This design was run with a modified .lib file in place of the original IHP SG13G2 PDK's. Gate delays, capacitances and power were changed (see the excerpt below), so these are not the results of the original IHP SG13G2. The PDK's .lef, .gds and wire RC files are unchanged.

--- src/rtl/axis_join_pkg.sv ---
// Shared types for the first/end stream join path.
package axis_join_pkg;

  typedef enum logic {S_FIRST, S_END} join_state_e;

  localparam int unsigned SkidDepth = 2;

endpackage

--- src/rtl/axis_skid_buf2.sv ---
// Two-entry output skid buffer; in_ready comes only from the registered fill level.
module axis_skid_buf2
  import axis_join_pkg::*;
#(
  parameter int unsigned W = 9
) (
  input  logic         clock,
  input  logic         rst,
  input  logic [W-1:0] in_data,
  input  logic         in_valid,
  output logic         in_ready,
  output logic [W-1:0] out_data,
  output logic         out_valid,
  input  logic         out_ready
);

  logic [W-1:0] mem_q [SkidDepth];
  logic [W-1:0] mem_d [SkidDepth];
  logic         wr_q, wr_d, rd_q, rd_d;
  logic [1:0]   cnt_q, cnt_d;
  logic         push, pop;

  assign in_ready  = (cnt_q != 2'd2);
  assign out_valid = (cnt_q != 2'd0);
  assign out_data  = mem_q[rd_q];
  assign push      = in_valid & in_ready;
  assign pop       = out_valid & out_ready;

  always_comb begin
    mem_d = mem_q;
    wr_d  = wr_q;
    rd_d  = rd_q;
    cnt_d = cnt_q;
    if (push) begin
      mem_d[wr_q] = in_data;
      wr_d        = ~wr_q;
    end
    if (pop) rd_d = ~rd_q;
    unique case ({push, pop})
      2'b10:   cnt_d = cnt_q + 2'd1;
      2'b01:   cnt_d = cnt_q - 2'd1;
      default: cnt_d = cnt_q;
    endcase
  end

  always_ff @(posedge clock) begin
    mem_q <= mem_d;
    if (rst) begin
      wr_q  <= 1'b0;
      rd_q  <= 1'b0;
      cnt_q <= 2'd0;
    end else begin
      wr_q  <= wr_d;
      rd_q  <= rd_d;
      cnt_q <= cnt_d;
    end
  end

endmodule

--- src/rtl/common_fifo.sv ---
// Synchronous FIFO, power-of-2 depth; a write into a full FIFO is accepted when a read happens too.
module common_fifo #(
  parameter int unsigned DEPTH = 4,
  parameter int unsigned DSIZE = 8
) (
  input  logic             clock,
  input  logic             rst,
  input  logic             wr_en,
  input  logic [DSIZE-1:0] wr_data,
  output logic             full,
  input  logic             rd_en,
  output logic [DSIZE-1:0] rd_data,
  output logic             empty
);

  localparam int unsigned AW = (DEPTH > 1) ? $clog2(DEPTH) : 1;

  logic [DSIZE-1:0] mem_q [DEPTH];
  logic [DSIZE-1:0] mem_d [DEPTH];
  logic [AW-1:0]    wr_ptr_q, wr_ptr_d, rd_ptr_q, rd_ptr_d;
  logic [AW:0]      cnt_q, cnt_d;
  logic             do_wr, do_rd;

  assign full    = (cnt_q == (AW+1)'(DEPTH));
  assign empty   = (cnt_q == '0);
  assign rd_data = mem_q[rd_ptr_q];
  assign do_rd   = rd_en & ~empty;
  assign do_wr   = wr_en & (~full | do_rd);

  always_comb begin
    mem_d    = mem_q;
    wr_ptr_d = wr_ptr_q;
    rd_ptr_d = rd_ptr_q;
    cnt_d    = cnt_q;
    if (do_wr) begin
      mem_d[wr_ptr_q] = wr_data;
      wr_ptr_d        = wr_ptr_q + AW'(1);
    end
    if (do_rd) rd_ptr_d = rd_ptr_q + AW'(1);
    unique case ({do_wr, do_rd})
      2'b10:   cnt_d = cnt_q + (AW+1)'(1);
      2'b01:   cnt_d = cnt_q - (AW+1)'(1);
      default: cnt_d = cnt_q;
    endcase
  end

  always_ff @(posedge clock) begin
    mem_q <= mem_d;
    if (rst) begin
      wr_ptr_q <= '0;
      rd_ptr_q <= '0;
      cnt_q    <= '0;
    end else begin
      wr_ptr_q <= wr_ptr_d;
      rd_ptr_q <= rd_ptr_d;
      cnt_q    <= cnt_d;
    end
  end

endmodule

--- src/rtl/axis_join_channel.sv ---
// Joins a first packet and its end packet into one stream packet and queues the first-part length.
module axis_join_channel
  import axis_join_pkg::*;
#(
  parameter int unsigned DSIZE     = 8,
  parameter int unsigned LSIZE     = 16,
  parameter int unsigned LEN_DEPTH = 4
) (
  input  logic             clock,
  input  logic             rst,
  input  logic [DSIZE-1:0] first_tdata,
  input  logic             first_tvalid,
  output logic             first_tready,
  input  logic             first_tlast,
  input  logic [DSIZE-1:0] end_tdata,
  input  logic             end_tvalid,
  output logic             end_tready,
  input  logic             end_tlast,
  output logic [DSIZE-1:0] out_tdata,
  output logic             out_tvalid,
  input  logic             out_tready,
  output logic             out_tlast,
  output logic [LSIZE-1:0] len_tdata,
  output logic             len_tvalid,
  input  logic             len_tready,
  output logic             len_ovf
);

  join_state_e      state_q, state_d;
  logic [LSIZE-1:0] first_cnt_q, first_cnt_d, cnt_inc;
  logic             len_ovf_q, len_ovf_d;
  logic             skid_rdy, len_full, len_empty, len_pop, len_push;
  logic             first_hs, end_hs;
  logic [DSIZE:0]   skid_in;

  assign len_tvalid = ~len_empty;
  assign len_pop    = len_tvalid & len_tready;
  assign len_ovf    = len_ovf_q;

  // A last beat may only enter once its length has a FIFO slot (a same-cycle pop frees one).
  assign first_tready = ~rst & (state_q == S_FIRST) & skid_rdy
                      & ~(first_tlast & len_full & ~len_pop);
  assign end_tready   = ~rst & (state_q == S_END) & skid_rdy;
  assign first_hs     = first_tvalid & first_tready;
  assign end_hs       = end_tvalid & end_tready;

  assign cnt_inc  = (&first_cnt_q) ? first_cnt_q : first_cnt_q + LSIZE'(1);
  assign len_push = first_hs & first_tlast;
  assign skid_in  = (state_q == S_END) ? {end_tlast, end_tdata} : {1'b0, first_tdata};

  always_comb begin
    state_d     = state_q;
    first_cnt_d = first_cnt_q;
    len_ovf_d   = len_ovf_q;
    if (first_hs) begin
      if (&first_cnt_q) len_ovf_d = 1'b1;
      first_cnt_d = first_tlast ? '0 : cnt_inc;
      if (first_tlast) state_d = S_END;
    end
    if (end_hs && end_tlast) state_d = S_FIRST;
  end

  always_ff @(posedge clock) begin
    if (rst) begin
      state_q     <= S_FIRST;
      first_cnt_q <= '0;
      len_ovf_q   <= 1'b0;
    end else begin
      state_q     <= state_d;
      first_cnt_q <= first_cnt_d;
      len_ovf_q   <= len_ovf_d;
    end
  end

  axis_skid_buf2 #(
    .W (DSIZE + 1)
  ) u_skid (
    .clock     (clock),
    .rst       (rst),
    .in_data   (skid_in),
    .in_valid  (first_hs | end_hs),
    .in_ready  (skid_rdy),
    .out_data  ({out_tlast, out_tdata}),
    .out_valid (out_tvalid),
    .out_ready (out_tready)
  );

  common_fifo #(
    .DEPTH (LEN_DEPTH),
    .DSIZE (LSIZE)
  ) u_len_fifo (
    .clock   (clock),
    .rst     (rst),
    .wr_en   (len_push),
    .wr_data (cnt_inc),
    .full    (len_full),
    .rd_en   (len_pop),
    .rd_data (len_tdata),
    .empty   (len_empty)
  );

endmodule

--- config.mk ---
export PLATFORM = ihp-sg13g2
export DESIGN_NAME = axis_join_channel
export DESIGN_NICKNAME = d
export VERILOG_FILES = /design/src/rtl/axis_join_pkg.sv /design/src/rtl/axis_skid_buf2.sv /design/src/rtl/common_fifo.sv /design/src/rtl/axis_join_channel.sv
export SDC_FILE = /design/constraint.sdc
export NUM_CORES = 1
export LEC_CHECK = 0
export BUFFER_PORTS_ARGS = -buffer_cell sg13g2_buf_2
export CAP_MARGIN = 0
export CORE_ASPECT_RATIO = 1.2
export CORE_MARGIN = 20
export CORE_UTILIZATION = 45
export DETAILED_ROUTE_END_ITERATION = 10
export GPL_ROUTABILITY_DRIVEN = 0
export GPL_TIMING_DRIVEN = 0
export LIB_FILES = /design/modified/sg13g2_stdcell_typ_1p20V_25C.lib
export PLACE_DENSITY = 0.76
export SLEW_MARGIN = 5
export SYNTH_ARGS = -nofsm -noshare
export SYNTH_HDL_FRONTEND = slang
export SYNTH_HIERARCHICAL = 1
export SYNTH_SLANG_ARGS = --single-unit
--- constraint.sdc ---
create_clock -name clock -period 6.8 [get_ports clock]
set_clock_uncertainty 0.05 [all_clocks]
set_input_delay 1.36 -clock clock [delete_from_list [all_inputs] [get_ports clock]]
set_output_delay 1.36 -clock clock [all_outputs]
set_load 0.02 [all_outputs]
--- ihp-sg13g2_excerpts/config.mk ---
# Excerpt of ihp-sg13g2/config.mk
# The design's config.mk overrides what is set with ?=.
export DONT_USE_CELLS += \
sg13g2_lgcp_1 \
sg13g2_sighold \
sg13g2_slgcp_1 \
sg13g2_dfrbp_2
export MIN_ROUTING_LAYER    ?= Metal2
export MAX_ROUTING_LAYER    ?= Metal5
--- ihp-sg13g2_excerpts/tech.lef ---
# Excerpt of ihp-sg13g2/lef/sg13g2_tech.lef
LAYER Metal1
  TYPE ROUTING ;
  DIRECTION HORIZONTAL ;
  PITCH 0.42 ;
  WIDTH 0.16 ;
END Metal1
LAYER Metal2
  TYPE ROUTING ;
  DIRECTION VERTICAL ;
  PITCH 0.48 ;
  WIDTH 0.20 ;
END Metal2
LAYER Metal3
  TYPE ROUTING ;
  DIRECTION HORIZONTAL ;
  PITCH 0.42 ;
  WIDTH 0.20 ;
END Metal3
LAYER Metal4
  TYPE ROUTING ;
  DIRECTION VERTICAL ;
  PITCH 0.48 ;
  WIDTH 0.20 ;
END Metal4
LAYER Metal5
  TYPE ROUTING ;
  DIRECTION HORIZONTAL ;
  PITCH 0.42 ;
  WIDTH 0.20 ;
END Metal5
# Excerpt of ihp-sg13g2/lef/sg13g2_stdcell.lef
SITE CoreSite
  CLASS CORE ;
  SIZE 0.48 BY 3.78 ;
END CoreSite
--- ihp-sg13g2_excerpts/setRC.tcl ---
# Excerpt of ihp-sg13g2/setRC.tcl
# Resistance in kohm and capacitance in pF, per um of wire. Final timing uses extracted values instead.
set_layer_rc -layer Metal2 -resistance 2.53519E-03 -capacitance 1.69121E-04
set_layer_rc -layer Metal3 -resistance 1.54329E-03 -capacitance 1.82832E-04
set_layer_rc -layer Metal4 -resistance 6.31424E-04 -capacitance 1.66454E-04
set_layer_rc -layer Metal5 -resistance 6.84051E-04 -capacitance 8.57431E-05
set_wire_rc -signal -resistance 2.07259E-03 -capacitance 1.73072E-04
set_wire_rc -clock -resistance 2.48603E-03 -capacitance 1.44812E-04
--- ihp-sg13g2_excerpts/modified/cells.lib ---
/* modified .lib (not the original values) */
/* Excerpt of the modified library that the flow read. It holds, for a selection of cell families,
   the type with the most instances after synthesis (run 1). It also covers part of the worst setup
   path after layout (run 1). Delay tables are given for some arcs of that path, cut to the rows and
   columns near its slews and loads. Of an arc's conditions, only those that set its delay on the
   path are kept. Further tables are examples, with their first few index points only. Everything
   else is left out. */
/* /design/modified/sg13g2_stdcell_typ_1p20V_25C.lib (modified) */
library (sg13g2_stdcell_typ_1p20V_25C) {
  delay_model : table_lookup;
  capacitive_load_unit (1,pf);
  leakage_power_unit : "1pW";
  time_unit : "1ns";
  voltage_unit : "1V";
  nom_voltage : 1.2;
  power_lut_template (POWER_7x7ds1) {
    variable_1 : input_transition_time;
    variable_2 : total_output_net_capacitance;
  }
  lu_table_template (TIMING_DELAY_7x7ds1) {
    variable_1 : input_net_transition;
    variable_2 : total_output_net_capacitance;
  }
  power_lut_template (passive_POWER_7x1ds1) {
    variable_1 : input_transition_time;
  }
  cell (sg13g2_a21oi_1) {
    area : 9.072;
    cell_leakage_power : 80.1339;
    pin (Y) {
      direction : "output";
      function : "!((A1*A2)+B1)";
      max_capacitance : 0.3;
      timing () {
        related_pin : "A1";
        timing_sense : negative_unate;
        timing_type : combinational;
        cell_rise (TIMING_DELAY_7x7ds1) {
          index_1 ("0.0186, 0.0966");
          index_2 ("0.001, 0.0234");
          values ( \
            "0.0769327, 0.293073", \
            "0.119142, 0.346306" \
          );
        }
      }
      internal_power () {
        related_pin : "B1";
        rise_power (POWER_7x7ds1) {
          index_1 ("0.0186, 0.0966, 0.174");
          index_2 ("0.001, 0.0234");
          values ( \
            "0.00134492, 0.00161325", \
            "0.00130927, 0.00146401", \
            "0.00140162, 0.0014181" \
          );
        }
      }
    }
    pin (A1) {
      direction : "input";
      capacitance : 0.0036167;
    }
    pin (A2) {
      direction : "input";
      capacitance : 0.00365939;
    }
    pin (B1) {
      direction : "input";
      capacitance : 0.00345395;
    }
  }
  cell (sg13g2_and4_1) {
    area : 14.5152;
    cell_leakage_power : 115.451;
    pin (X) {
      direction : "output";
      function : "(A*B*C*D)";
      max_capacitance : 0.3;
      timing () {
        related_pin : "A";
        timing_sense : positive_unate;
        timing_type : combinational;
        cell_rise (TIMING_DELAY_7x7ds1) {
          index_1 ("0.0186, 0.0966, 0.174");
          index_2 ("0.001, 0.0234, 0.039");
          values ( \
            "0.124023, 0.214348, 0.264018", \
            "0.156807, 0.24788, 0.297461", \
            "0.183583, 0.275656, 0.325567" \
          );
        }
      }
    }
    pin (A) {
      direction : "input";
      capacitance : 0.00236977;
    }
    pin (B) {
      direction : "input";
      capacitance : 0.00249579;
    }
    pin (C) {
      direction : "input";
      capacitance : 0.00249119;
    }
    pin (D) {
      direction : "input";
      capacitance : 0.00249915;
    }
  }
  cell (sg13g2_buf_1) {
    area : 7.2576;
    pin (X) {
      direction : "output";
      function : "A";
      max_capacitance : 0.3;
      timing () {
        related_pin : "A";
        timing_sense : positive_unate;
        timing_type : combinational;
        cell_rise (TIMING_DELAY_7x7ds1) {
          index_1 ("0.0186, 0.0966, 0.174");
          index_2 ("0.0648, 0.108, 0.18");
          values ( \
            "0.420091, 0.638764, 1.00322", \
            "0.481736, 0.700744, 1.06502", \
            "0.521028, 0.739743, 1.10457" \
          );
        }
      }
    }
    pin (A) {
      direction : "input";
      capacitance : 0.00294241;
    }
  }
  cell (sg13g2_buf_2) {
    area : 9.072;
    pin (X) {
      direction : "output";
      function : "A";
      max_capacitance : 0.6;
      timing () {
        related_pin : "A";
        timing_sense : positive_unate;
        timing_type : combinational;
        cell_fall (TIMING_DELAY_7x7ds1) {
          index_1 ("0.0186, 0.0966, 0.174");
          index_2 ("0.001, 0.0468");
          values ( \
            "0.111107, 0.223074", \
            "0.177138, 0.291471", \
            "0.220551, 0.338351" \
          );
        }
      }
    }
    pin (A) {
      direction : "input";
      capacitance : 0.00340504;
    }
  }
  cell (sg13g2_buf_4) {
    area : 14.5152;
    pin (X) {
      direction : "output";
      function : "A";
      max_capacitance : 1.2;
      timing () {
        related_pin : "A";
        timing_sense : positive_unate;
        timing_type : combinational;
        cell_rise (TIMING_DELAY_7x7ds1) {
          index_1 ("0.0186, 0.0966, 0.174, 0.3294, 0.6408, 1.263");
          index_2 ("0.001, 0.0936");
          values ( \
            "0.12897, 0.266579", \
            "0.204863, 0.344624", \
            "0.258566, 0.402828", \
            "0.338549, 0.492578", \
            "0.455724, 0.625383", \
            "0.625337, 0.823967" \
          );
        }
      }
    }
    pin (A) {
      direction : "input";
      capacitance : 0.00481279;
    }
  }
  cell (sg13g2_buf_8) {
    area : 23.5872;
    cell_leakage_power : 664.982;
    pin (X) {
      direction : "output";
      function : "A";
      max_capacitance : 2.4;
    }
    pin (A) {
      direction : "input";
      capacitance : 0.0111355;
    }
  }
  cell (sg13g2_dfrbpq_1) {
    area : 48.9888;
    cell_leakage_power : 576.883;
    pin (Q) {
      direction : "output";
      function : "IQ";
      max_capacitance : 0.3;
      timing () {
        related_pin : "CLK";
        timing_sense : non_unate;
        timing_type : rising_edge;
        cell_rise (TIMING_DELAY_7x7ds1) {
          index_1 ("0.0186, 0.0966");
          index_2 ("0.001, 0.0234, 0.039");
          values ( \
            "0.157875, 0.223772, 0.267521", \
            "0.195822, 0.262299, 0.306165" \
          );
        }
      }
    }
    pin (CLK) {
      direction : "input";
      capacitance : 0.00409913;
      internal_power () {
        rise_power (passive_POWER_7x1ds1) {
          index_1 ("0.0186, 0.0966, 0.174");
          values ( \
            "0.0104945, 0.0101275, 0.0101526" \
          );
        }
      }
    }
    pin (D) {
      direction : "input";
      capacitance : 0.00210104;
    }
    pin (RESET_B) {
      direction : "input";
      capacitance : 0.00752826;
    }
    ff (IQ,IQN) {
      clear : "RESET_B'";
      clocked_on : "CLK";
      next_state : "D";
    }
  }
  cell (sg13g2_inv_1) {
    area : 5.4432;
    cell_leakage_power : 41.5821;
    pin (Y) {
      direction : "output";
      function : "!(A)";
      max_capacitance : 0.3;
      timing () {
        related_pin : "A";
        timing_sense : negative_unate;
        timing_type : combinational;
        cell_rise (TIMING_DELAY_7x7ds1) {
          index_1 ("0.0186, 0.0966");
          index_2 ("0.001, 0.0234, 0.039");
          values ( \
            "0.0308471, 0.127345, 0.192206", \
            "0.0597501, 0.191068, 0.258513" \
          );
        }
      }
    }
    pin (A) {
      direction : "input";
      capacitance : 0.0031542;
    }
  }
  cell (sg13g2_mux2_1) {
    area : 18.144;
    cell_leakage_power : 201.998;
    pin (X) {
      direction : "output";
      function : "(!S*A0)+(S*A1)";
      max_capacitance : 0.3;
      internal_power () {
        related_pin : "S";
        rise_power (POWER_7x7ds1) {
          index_1 ("0.0186, 0.0966");
          index_2 ("0.001, 0.0234");
          values ( \
            "0.0056276, 0.00586357", \
            "0.00557097, 0.00579497" \
          );
        }
      }
    }
    pin (A0) {
      direction : "input";
      capacitance : 0.00314202;
    }
    pin (A1) {
      direction : "input";
      capacitance : 0.00325961;
    }
    pin (S) {
      direction : "input";
      capacitance : 0.00570685;
    }
  }
  cell (sg13g2_mux4_1) {
    area : 38.1024;
    pin (X) {
      direction : "output";
      function : "(A0*(!S0*!S1))+(A1*(S0*!S1))+(A2*(!S0*S1))+(A3*(S0*S1))";
      max_capacitance : 0.3;
      timing () {
        related_pin : "S0";
        timing_sense : negative_unate;
        timing_type : combinational;
        when : "(A2 * !A3 * S1)";
        cell_fall (TIMING_DELAY_7x7ds1) {
          index_1 ("0.6408, 1.263");
          index_2 ("0.001, 0.0234");
          values ( \
            "0.546172, 0.6714", \
            "0.671131, 0.797191" \
          );
        }
      }
    }
    pin (A0) {
      direction : "input";
      capacitance : 0.00314411;
    }
    pin (A1) {
      direction : "input";
      capacitance : 0.00311851;
    }
    pin (A2) {
      direction : "input";
      capacitance : 0.00314259;
    }
    pin (A3) {
      direction : "input";
      capacitance : 0.00321238;
    }
    pin (S0) {
      direction : "input";
      capacitance : 0.00932112;
    }
    pin (S1) {
      direction : "input";
      capacitance : 0.0056704;
    }
  }
  cell (sg13g2_nand2_1) {
    area : 7.2576;
    cell_leakage_power : 70.6837;
    pin (Y) {
      direction : "output";
      function : "!(A*B)";
      max_capacitance : 0.3;
      timing () {
        related_pin : "A";
        timing_sense : negative_unate;
        timing_type : combinational;
        cell_rise (TIMING_DELAY_7x7ds1) {
          index_1 ("0.0186, 0.0966");
          index_2 ("0.001, 0.0234, 0.039");
          values ( \
            "0.0240811, 0.0920719, 0.137902", \
            "0.0463279, 0.137284, 0.184748" \
          );
        }
      }
    }
    pin (A) {
      direction : "input";
      capacitance : 0.00300137;
    }
    pin (B) {
      direction : "input";
      capacitance : 0.00309724;
    }
  }
  cell (sg13g2_nor2_1) {
    area : 7.2576;
    cell_leakage_power : 67.168;
    pin (Y) {
      direction : "output";
      function : "!(A+B)";
      max_capacitance : 0.3;
      timing () {
        related_pin : "A";
        timing_sense : negative_unate;
        timing_type : combinational;
        cell_rise (TIMING_DELAY_7x7ds1) {
          index_1 ("0.0186, 0.0966");
          index_2 ("0.001, 0.0234");
          values ( \
            "0.0465622, 0.191938", \
            "0.0728278, 0.226484" \
          );
        }
      }
    }
    pin (A) {
      direction : "input";
      capacitance : 0.00395288;
    }
    pin (B) {
      direction : "input";
      capacitance : 0.00379478;
    }
  }
  cell (sg13g2_o21ai_1) {
    area : 9.072;
    cell_leakage_power : 98.7792;
    pin (Y) {
      direction : "output";
      function : "!((A1+A2)*B1)";
      max_capacitance : 0.3;
      timing () {
        related_pin : "A1";
        timing_sense : negative_unate;
        timing_type : combinational;
        cell_rise (TIMING_DELAY_7x7ds1) {
          index_1 ("0.0186, 0.0966");
          index_2 ("0.001, 0.0234, 0.039");
          values ( \
            "0.0895676, 0.29966, 0.443519", \
            "0.127767, 0.343083, 0.48732" \
          );
        }
      }
    }
    pin (A1) {
      direction : "input";
      capacitance : 0.00340527;
    }
    pin (A2) {
      direction : "input";
      capacitance : 0.00337401;
    }
    pin (B1) {
      direction : "input";
      capacitance : 0.00324173;
    }
  }
  cell (sg13g2_or2_1) {
    area : 9.072;
    cell_leakage_power : 67.788;
    pin (X) {
      direction : "output";
      function : "(A+B)";
      max_capacitance : 0.3;
      timing () {
        related_pin : "A";
        timing_sense : positive_unate;
        timing_type : combinational;
        cell_rise (TIMING_DELAY_7x7ds1) {
          index_1 ("0.0186, 0.0966");
          index_2 ("0.001, 0.0234");
          values ( \
            "0.0620034, 0.134575", \
            "0.102883, 0.176031" \
          );
        }
      }
    }
    pin (A) {
      direction : "input";
      capacitance : 0.00350563;
    }
    pin (B) {
      direction : "input";
      capacitance : 0.00326191;
    }
  }
  cell (sg13g2_tiehi) {
    area : 7.2576;
    cell_leakage_power : 52.2595;
    pin (L_HI) {
      direction : "output";
      function : "1";
    }
  }
  cell (sg13g2_xnor2_1) {
    area : 14.5152;
    cell_leakage_power : 231.773;
    pin (Y) {
      direction : "output";
      function : "!(A^B)";
      max_capacitance : 0.3;
      timing () {
        related_pin : "A";
        timing_sense : non_unate;
        timing_type : combinational;
        cell_rise (TIMING_DELAY_7x7ds1) {
          index_1 ("0.0186, 0.0966");
          index_2 ("0.001, 0.0234, 0.039");
          values ( \
            "0.0870338, 0.298264, 0.442155", \
            "0.1311, 0.349733, 0.494206" \
          );
        }
      }
    }
    pin (A) {
      direction : "input";
      capacitance : 0.00635262;
    }
    pin (B) {
      direction : "input";
      capacitance : 0.00574979;
    }
  }
}
The following results are with the modified .lib, not the original.
**The excerpt's cells in the synthesized netlist (run 1)**

Cells by type:

| cell | count | total area (um2) |
|---|---|---|
| dfrbpq_1 | 111 | 5,437.8 |
| mux2_1 | 87 | 1,578.5 |
| nor2_1 | 25 | 181.4 |
| a21oi_1 | 23 | 208.7 |
| nand2_1 | 20 | 145.2 |
| o21ai_1 | 19 | 172.4 |
| mux4_1 | 16 | 609.6 |
| inv_1 | 10 | 54.4 |
| buf_8 | 6 | 141.5 |
| and4_1 | 6 | 87.1 |
| xnor2_1 | 6 | 87.1 |
| buf_2 | 4 | 36.3 |
| or2_1 | 4 | 36.3 |
| buf_1 | 4 | 29.0 |
| buf_4 | 3 | 43.5 |
| tiehi | 3 | 21.8 |
| other types (24) | 118 | 1,429.6 |
| total | 465 | 10,300.2 |

**Cell delays on the worst setup path of the routed design (run 1)**

Extracted parasitics: loads include the wires, and delays are computed at the effective capacitance, not at the whole load.

- Path kind: reg-to-output
- Clock arrival at the launching flip-flop: 0.6848 ns

Arcs:

| cell | pins | transitions | input wire delay (ns) | input slew (ns) | fanout | load (pF) | cell delay (ns) |
|---|---|---|---|---|---|---|---|
| dfrbpq_1 | CLK->Q | rise->rise | 0.0000 | 0.0743 | 1 | 0.0064 | 0.2009 |
| buf_4 | A->X | rise->rise | 0.0000 | 0.0368 | 2 | 0.0250 | 0.1823 |
| buf_1 | A->X | rise->rise | 0.0003 | 0.0748 | 8 | 0.0990 | 0.6364 |
| buf_4 | A->X | rise->rise | 0.0013 | 0.7367 | 3 | 0.0417 | 0.5579 |
| buf_1 | A->X | rise->rise | 0.0003 | 0.1464 | 8 | 0.1282 | 0.8258 |
| mux4_1 | S0->X | rise->fall | 0.0050 | 0.9505 | 1 | 0.0073 | 0.6438 |
| buf_2 | A->X | fall->fall | 0.0001 | 0.1097 | 1 | 0.0230 | 0.2394 |

- Arrival time: 3.9787 ns
- Data required time: 5.3900 ns
- Setup slack: 1.4113 ns

The following results are with the modified .lib, not the original.
==> results of run 1 <==
-- Yosys cell counts, drive strengths merged --
library cell	number
a21o	11
a21oi	23
a221oi	3
a22oi	3
and2	5
and4	7
buf	17
dfrbpq	111
inv	12
mux2	100
mux4	16
nand2	22
nand2b	12
nand3	14
nand3b	4
nand4	6
nor2	28
nor2b	12
nor3	13
nor4	5
o21ai	19
or2	5
or3	2
tiehi	3
xnor2	6
xor2	6
-- where the power goes --
| part | switching (uW) | internal (uW) | total [uW] |
|---|---|---|---|
| clock | 230 | 280 | 511 |
| sequential | 15.6 | 877 | 893 |
| combinational | 54.6 | 35.6 | 90.3 |
| total | 301 | 1190 | 1490 |
-- state kept, by name, indices dropped and copies added (netlist names) --
signal,flops
u_skid/cnt_q,2
first_cnt_q,16
u_skid/wr_q,1
len_ovf,1
u_len_fifo/wr_ptr_q,2
state_q,1
u_len_fifo/mem_q,64
u_skid/rd_q,1
u_len_fifo/cnt_q,3
u_skid/mem_q,18
u_len_fifo/rd_ptr_q,2
-- critical path, delay by kind of cell, from the launching register on --
| kind | cells | cell delay (ps) |
|---|---|---|
| buffers and inverters | 5 | 2450 |
| flip-flops | 1 | 200 |
| multiplexers | 1 | 640 |
-- layer usage --
layer	wire length (um)	part of all wire (%)	global-route usage [%]	vias up
Metal1	-	-	-	2084
Metal2	10600	58	18.9	1788
Metal3	6940	38	9.34	96
Metal4	574	3.2	0	0
Metal5	0	0	0	-
-- worst paths after layout --
kind,from,endpoint,slack [ps],cells past startpoint
worst min-delay path,first_cnt_q[6],first_cnt_q[6],310,2
worst min register to register,first_cnt_q[6],first_cnt_q[6],310,2
worst max register to register,u_len_fifo/cnt_q[1],u_len_fifo/mem_q[60],2080,13
worst max-delay path,u_len_fifo/rd_ptr_q[0],len_tdata[0],1410,6
-- kinds of logic (layout without fill, tap and decap cells) --
logic type      count (synthesis)  count (layout)  share of synthesized area [%]
compound gates                 59              59                           5.79
xor+xnor                       12              12                           1.69
buf+inv                        29             122                           3.14
flops                         111             111                           52.8
mux                           116             116                           23.8
other cells                     3             111                          0.211
simple gates                  135             135                           12.6
-- layout by cell type, fill, tap and decap left out, types with 16 or more instances in the layout --
cell,count
mux2_1,87
mux4_1,16
buf_1,26
nor2_1,25
tiehi,111
buf_16,16
a21oi_1,23
o21ai_1,19
nand2_1,20
dfrbpq_1,111
buf_2,57
-- area by class of cell --
cell class	count	area [um2]	area share [%]
repair buffers	75	640	5.13
multi-input cells	322	4520	36.2
tie cells	111	806	6.45
clock buffers	18	764	6.12
flip-flops and latches	111	5440	43.5
plain buffers	17	250	2.00
inverters	12	72.6	0.581
-- through the flow --
stage | instances | worst slack, ps | instance area [um2]
3_5_place_dp | 648 | 992 | 11700
2_1_floorplan | 573 | 3030 | 11100
5_1_grt | 666 | 1150 | 12500
3_3_place_gp | 626 | 2210 | 11600
4_1_cts | 666 | 1270 | 12500
6_report | 666 | 1410 | 12500
==> summary.txt, run 1 <==
outcome: finished, violations left
failing checks: fanout limit
Die ar.: 36600 um2
Setup Crit Path Kind: flop to output port
tap cells: 0
Post-Route Setup TNS: 0 ps
Nets: 691
CTS max path bufs: 2
Fin. Hold Viols: 0
max-slew violation count: 0
Reg clk slew, reported paths: 70 ps
CP Launch Type: flop
max-fanout violation count: 1
relative slew slack: 62.1%
Tmin final: 5390 ps
Post CTS Setup Buffer Count: 0
CP arrival: 3980 ps
crit path cell chain: buf_4, buf_1, buf_4, buf_1, mux4_1, buf_2
max incr delay on CP: 830 ps
drt initial violations: 228
core area: 22400 um2
proportion of netlist area held by the largest area contributor: 52.8%
Pwr Total: 1490 uW
chip width: 178 um
clock root buffer: buf_8
Initial Util: 46.0%
Tightest Pin Transition: 951 ps
final setup fails: 0
Final ANT Viol Nets: 0
routed wire length: 18100 um
Initial DRT Pass Iterations: 5
Port Buffers: 53
layout cell share with drive strength beyond 1: 17.1%
TritonCTS buffer count: 17
H-tree depth: 4
grt total ovfl: 0
DRC Markers: 0
Leak: 0.634 uW
largest net degree at the start of global routing: 17
vias in the first global route: 4112
Power Dens Cells: 120 nW/um2
cell area after synthesis: 10300 um2
first-pass GRT wire length: 27900 um
CP Max Fanout: 8
# IOs: 54
Vias: 3968
Diodes inserted: 0
library cells used by synthesis: 40
Worst Hold Class: flop to flop
CP Capture Type: output port
register bit total from synthesis: 111
Max-cap violations: 0
peak supply drop: 3390 uV
Ys Warns: 5
routed len/inst: 27.1 um
Avg Cell Area, Syn: 22.2 um2
fill count: 1172
CP required: 5390 ps
Total Routing Usage GR: 6.79%
maximum clock rate: 186 MHz
CTS resizes: 0
CTS tree: done
cells after synthesis: 465
worst skew pair latency: 680 ps
initial antenna violation count: 0
register area share after synthesis: 52.8%
Area Overhead vs Synth: 21.2%
unrepaired setup endpoints after global routing: no
Final Cycle Share: 79.2%
FP Rows: 43
Area contributors post-synth: dfrbpq_1 53%, mux2_1 15%, mux4_1 5.9%
Sink Count: 111
Vias/cell: 5.96
fin util: 55.8%
post-synth top area cell: dfrbpq_1
die height: 206 um
crit path max-delay cell type: buf_1
post-detail-place hpwl: 14000 um
CTS Hold Bufs: 0
WHS: 314 ps
Note: power is estimated with default switching activity, not from simulation.
==> run 2: changes to the inputs <==
ABC_AREA = 1   (was default)
clock period = 5.3 ns   (was 6.8 ns; I/O delays follow)
The following results are with the modified .lib, not the original.
==> summary.txt, run 2 <==
outcome: finished, violations left
failing checks: fanout limit
max-fanout violation count: 1 (unchanged)
Comb power frac: 7.6% (+1.6 points)
sequential share of power: 58.7% (-1.1 points)
max incr delay on CP: 460 ps (-370 ps)
Vias: 4839 (+22%)
most instantiated cells after synthesis: 225 x nand2_1, 114 x o21ai_1, 111 x dfrbpq_1, 79 x inv_1, 27 x nor2_1
DRC Markers: 0 (unchanged)
Clk pwr share: 33.6% (-0.6 points)
# IOs: 54 (unchanged)
Leak: 0.617 uW (-2.7%)
CTS tree: done
most common cell after layout, fill and taps aside: nand2_1
max-slew violation count: 0 (unchanged)
Initial Util: 46.6% (+0.65 points)
worst path bufs/invs: 12 (+7)
Die ar.: 37400 um2 (+1.9%)
CP Max Fanout: 8 (unchanged)
commonest cells after routing, fill and taps aside: 225 x nand2_1, 114 x o21ai_1, 111 x dfrbpq_1, 111 x tiehi, 79 x inv_1
routed wire length: 20100 um (+11%)
Area contributors post-synth: dfrbpq_1 52%, nand2_1 15%, o21ai_1 9.8%
Post-Route Setup TNS: 0 ps (unchanged)
storage element area: 5440 um2 (unchanged)
Pint: 1530 uW (+28%)
Nets: 943 (+36%)
chip width: 180 um (+0.95%)
DR WL Metal3: 8170 um (+18%)
post-synth top area cell: dfrbpq_1
H-tree depth: 4 (unchanged)
drt initial violations: 239 (+4.8%)
Sink Count: 111 (unchanged)
cells after synthesis: 706 (+52%)
Fin. Hold Viols: 0 (unchanged)
crit path cell chain: buf_2, inv_2, buf_1, nand4_1, inv_1, nand2_1, buf_1, buf_1, buf_4, buf_1, nand2_1, nand3_1, buf_4, buf_1, inv_8, buf_1, nand2_1, nand2_1
fill count: 1281 (+9.3%)
Avg Cell Area, Syn: 14.9 um2 (-33%)
Most used DFF post-synth: dfrbpq_1
Port Buffers: 53 (unchanged)
Max-cap violations: 0 (unchanged)
library cells used by synthesis: 30 (-25%)
die height: 208 um (+0.99%)
Initial DRT Pass Iterations: 4 (-1)
grt total ovfl: 0 (unchanged)
CP Capture Type: flop
relative slew slack: 80.2% (+18 points)
Sw Ratio: 21.4% (+1.3 points)
Sw Pwr: 417 uW (+39%)
worst skew pair latency: 680 ps (about the same)
FP Rows: 43 (unchanged)
CP Launch Type: input pin
Tmin final: 4240 ps
register area share after synthesis: 51.5% (-1.3 points)
TritonCTS buffer count: 17 (unchanged)
Setup Crit Path Kind: input pin to flop
Reg clk slew, reported paths: 70 ps (about the same)
proportion of netlist area held by the largest area contributor: 51.5% (-1.3 points)
Area Overhead vs Synth: 21.5%
Top Family by Delay on Critical Path: buffers and inverters
layout cell share with drive strength beyond 1: 12.9% (-4.3 points)
CTS resizes: 0 (unchanged)
Final ANT Viol Nets: 0 (unchanged)
register bit total from synthesis: 111 (unchanged)
Power Dens Cells: 152 nW/um2 (+27%)
Vias/cell: 5.27 (-12%)
Ys Warns: 5 (unchanged)
largest net degree at the start of global routing: 17 (unchanged)
unrepaired setup endpoints after global routing: no
tap cells: 0 (unchanged)
Non-Filler Instances: 918 (+38%)
CTS max path bufs: 2 (unchanged)
Metal2 wire length: 11100 um (+5.5%)
routed len/inst: 21.9 um (-19%)
Diodes inserted: 0 (unchanged)
Worst Hold Class: flop to flop
post-detail-place hpwl: 15700 um (+12%)
CP arrival: 4760 ps (+780 ps)
clock root buffer: buf_8
Tightest Pin Transition: 497 ps (-453 ps)
Final Cycle Share: 80.0%
Reg with most FFs: u_len_fifo/mem_q
Post CTS Setup Buffer Count: 0 (unchanged)
first-pass GRT wire length: 31800 um (+14%)
Metal4 wire length: 763 um (+33%)
cell mode on critical path: buf_1
crit path max-delay cell type: buf_1
core area: 22600 um2 (+1.0%)
Total Routing Usage GR: 7.56% (+0.77 points)
Inst Count DP: 900 (+39%)
final setup fails: 0 (unchanged)
CTS Hold Bufs: 0 (unchanged)
top-count cell post-synth: nand2_1
peak supply drop: 3040 uV (-10%)
CP required: 5820 ps (+430 ps)
vias in the first global route: 5050 (+23%)
top flop regs: u_len_fifo/mem_q: 64 flops, u_skid/mem_q: 18 flops, first_cnt_q: 16 flops
cell area after synthesis: 10600 um2 (+2.5%)
area of the multi-input gates: 4130 um2 (-8.7%)
max reg flops: 64 (unchanged)
initial antenna violation count: 0 (unchanged)
maximum clock rate: 236 MHz
## run 2: path summary, 6_finish.rpt
check | from | end | slack [ps] | depth (start not counted)
min reg2reg | u_skid/mem_q[9] | u_skid/mem_q[9] | 270 | 2
max | rst | u_skid/mem_q[6] | 1060 | 18
min | u_skid/mem_q[9] | u_skid/mem_q[9] | 270 | 2
max reg2reg | u_len_fifo/cnt_q[0] | u_skid/mem_q[6] | 1250 | 20
## run 2: through the flow
stage                     hold WS (ps)  util, %  instance area (um2)  setup slack (ps)  total power, uW
final                              269     56.7                12800              1060             1950
after global routing               287     56.7                12800               655             2010
after floorplan                    235        -                11300              2100             1270
after detailed placement           248     53.3                12100               313             1320
after CTS                          272     56.7                12800              1010             1960
after global placement             247     52.2                11800              1550             1310
## run 2: worst register-to-register path: stages (launching register included)
cell and delay (ps):
dfrbpq_1 240, nor2_2 120, nand2_1 110, inv_1 100, nor2b_1 90, nand3b_1 150
nand4_1 70, inv_1 90, nand2_1 60, buf_1 180, buf_1 360, buf_4 350
buf_1 340, nand2_1 240, nand3_1 110, buf_4 220, buf_1 460, inv_8 110
buf_1 340, nand2_1 80, nand2_1 70
## run 2: routing by layer
metal | share of wire (%) | global-route usage [%] | vias up
Metal2 | 56 | 19.4 | 2100
Metal5 | 0 | 0 | -
Metal4 | 3.8 | 0.290 | 0
Metal1 | - | - | 2639
Metal3 | 41 | 11.4 | 100
## run 2: area by class of cell
class,instances,area share [%]
flip-flops and latches,111,42.4
multi-input cells,474,32.2
tie cells,111,6.28
clock buffers,18,5.96
repair buffers,86,5.62
inverters,85,3.92
plain buffers,33,3.64
## run 2: kinds of logic after synthesis
group,after synthesis,synth area share (%)
AO/OA/AOI/OAI,133,11.5
XOR/XNOR,12,1.65
buffers and inverters,118,9.18
flip-flops,111,51.5
multiplexers,17,2.92
other,3,0.206
AND/OR/NAND/NOR,312,23.1
## run 2: power groups by stage
stage               Sequential [uW]  Combinational [uW]  Clock (uW)
finish                         1150                 148         656
global route                   1150                 168         694
CTS                            1150                 150         668
detailed placement             1170                 149           0
global placement               1170                 142           0
floorplan                      1170                 100           0
==> run 3: changes to the inputs <==
PLACE_DENSITY = 0.78   (was 0.76)
clock period = 3.6 ns   (was 5.3 ns; I/O delays follow)
The following results are with the modified .lib, not the original.
==> summary.txt, run 3 (synthesis results as in run 2) <==
outcome: finished, violations left
failing checks: fanout limit
Leak: 0.621 uW (+0.69%)
Clk pwr share: 33.5% (about the same)
Die ar.: 37400 um2 (unchanged)
Setup Crit Path Kind: flop to output port
CP arrival: 2550 ps (-2210 ps)
CP required: 2830 ps (-2990 ps)
chip width: 180 um (unchanged)
CTS Hold Bufs: 0 (unchanged)
unrepaired setup endpoints after global routing: no
fin util: 56.9% (+0.26 points)
most common cell after layout, fill and taps aside: nand2_1
fill count: 1239 (-3.3%)
max-fanout violation count: 1 (unchanged)
Area Overhead vs Synth: 22.1%
vias in the first global route: 5009 (-0.81%)
largest net degree at the start of global routing: 17 (unchanged)
Worst R2R Path Depth: 19 (-5.0%)
Non-Filler Instances: 918 (unchanged)
max reg flops: 64 (unchanged)
Nets: 943 (unchanged)
CP Launch Type: flop
WHS Path Cells: 2 (unchanged)
top flop regs: u_len_fifo/mem_q: 64 flops, u_skid/mem_q: 18 flops, first_cnt_q: 16 flops
Worst Hold Class: flop to flop
Sink Count: 111 (unchanged)
Sw Ratio: 21.3% (-0.085 points)
max-slew violation count: 0 (unchanged)
peak supply drop: 3830 uV (+26%)
Diodes inserted: 0 (unchanged)
TritonCTS buffer count: 17 (unchanged)
maximum clock rate: 301 MHz
Vias: 4936 (+2.0%)
grt total ovfl: 0 (unchanged)
FP Rows: 43 (unchanged)
Tightest Pin Transition: 472 ps (-25.3 ps)
Fin. Hold Viols: 0 (unchanged)
Max-cap violations: 0 (unchanged)
H-tree depth: 4 (unchanged)
Reg with most FFs: u_len_fifo/mem_q
clock root buffer: buf_8
Final ANT Viol Nets: 0 (unchanged)
relative slew slack: 81.2% (+1.0 points)
final worst slack: 276 ps (-783 ps)
CTS max path bufs: 2 (unchanged)
Final Cycle Share: 92.3%
Post-Route Setup TNS: 0 ps (unchanged)
post-detail-place hpwl: 15200 um (-3.1%)
Reg clk slew, reported paths: 70 ps (about the same)
dpl ws: -1140 ps (-1450 ps)
Total Routing Usage GR: 7.47% (-0.093 points)
DRC Markers: 0 (unchanged)
Pint: 2260 uW (+47%)
Vias/cell: 5.38 (+2.0%)
final setup fails: 0 (unchanged)
die height: 208 um (unchanged)
tap cells: 0 (unchanged)
Power Dens Cells: 223 nW/um2 (+46%)
sequential share of power: 58.8% (about the same)
first-pass GRT wire length: 31400 um (-1.2%)
CTS tree: done
drt initial violations: 226 (-5.4%)
Tmin final: 3320 ps
WHS: 271 ps (+2.07 ps)
Sw Pwr: 611 uW (+47%)
Initial Util: 46.6% (unchanged)
layout cell share with drive strength beyond 1: 14.9% (+2.1 points)
worst skew pair latency: 670 ps (about the same)
initial antenna violation count: 0 (unchanged)
routed len/inst: 21.7 um (-0.95%)
commonest cells after routing, fill and taps aside: 225 x nand2_1, 114 x o21ai_1, 111 x dfrbpq_1, 111 x tiehi, 79 x inv_1
Comb power frac: 7.7% (about the same)
Port Buffers: 53 (unchanged)
core area: 22600 um2 (unchanged)
Inst Count DP: 900 (unchanged)
CP Capture Type: output port
routed wire length: 19900 um (-0.95%)
Initial DRT Pass Iterations: 4 (unchanged)
CP Max Fanout: 8 (unchanged)
# IOs: 54 (unchanged)
## run 3: changes by cell type in the layout (fill, tap and decap cells not counted)
cell and delta:
buf_1 -19, buf_2 +16, buf_4 +2, buf_8 +1
## run 3: repair_timing
action,CTS,global route
setup buffers,0,1
endpoints found under the setup margin,58,73
resized for setup,9,14
## run 3: critical path, stage by stage, from the launching register on
cell,delay (ps)
dfrbpq_1,200
buf_2,190
buf_2,240
buf_1,460
a21oi_1,310
o21ai_1,130
o21ai_1,120
buf_2,230
## run 3: path summary, 6_finish.rpt
path,start,to,slack (ps)
worst max-delay path,u_len_fifo/rd_ptr_q[0],len_tdata[7],280
worst min-delay path,u_skid/mem_q[17],u_skid/mem_q[17],270
worst max register to register,u_len_fifo/cnt_q[2],u_skid/mem_q[2],360
worst min register to register,u_skid/mem_q[17],u_skid/mem_q[17],270
## run 3: cell type report
type	instances	area, um2	area share [%]
Multi-Input combinational cell	474	4130	32.0
Sequential cell	111	5440	42.2
Timing Repair Buffer	87	787	6.11
Tie cell	111	806	6.25
Clock buffer	18	764	5.93
Inverter	85	503	3.90
Buffer	32	459	3.56
## run 3: power by group through the flow
| stage | Clock, uW | Combinational [uW] | Sequential [uW] |
|---|---|---|---|
| 6_report | 961 | 221 | 1690 |
| 5_1_grt | 1020 | 249 | 1690 |
| 4_1_cts | 979 | 221 | 1690 |
| 3_5_place_dp | 0 | 218 | 1720 |
| 3_3_place_gp | 0 | 208 | 1720 |
| 2_1_floorplan | 0 | 148 | 1720 |
## run 3: per-layer routing
layer	routed length (um)	track usage [%]	share of wire, %	vias to the layer above
Metal1	-	-	-	2633
Metal2	10600	19.0	53	2159
Metal3	8270	11.3	42	142
Metal4	1010	0.374	5.1	2
Metal5	20	0	0.10	-
## run 3: stage by stage
step                      area (um2)  total power (uW)
after CTS                      12800              2890
final                          12900              2870
after detailed placement       12100              1940
after global placement         11800              1930
after global routing           12900              2960
after floorplan                11300              1860
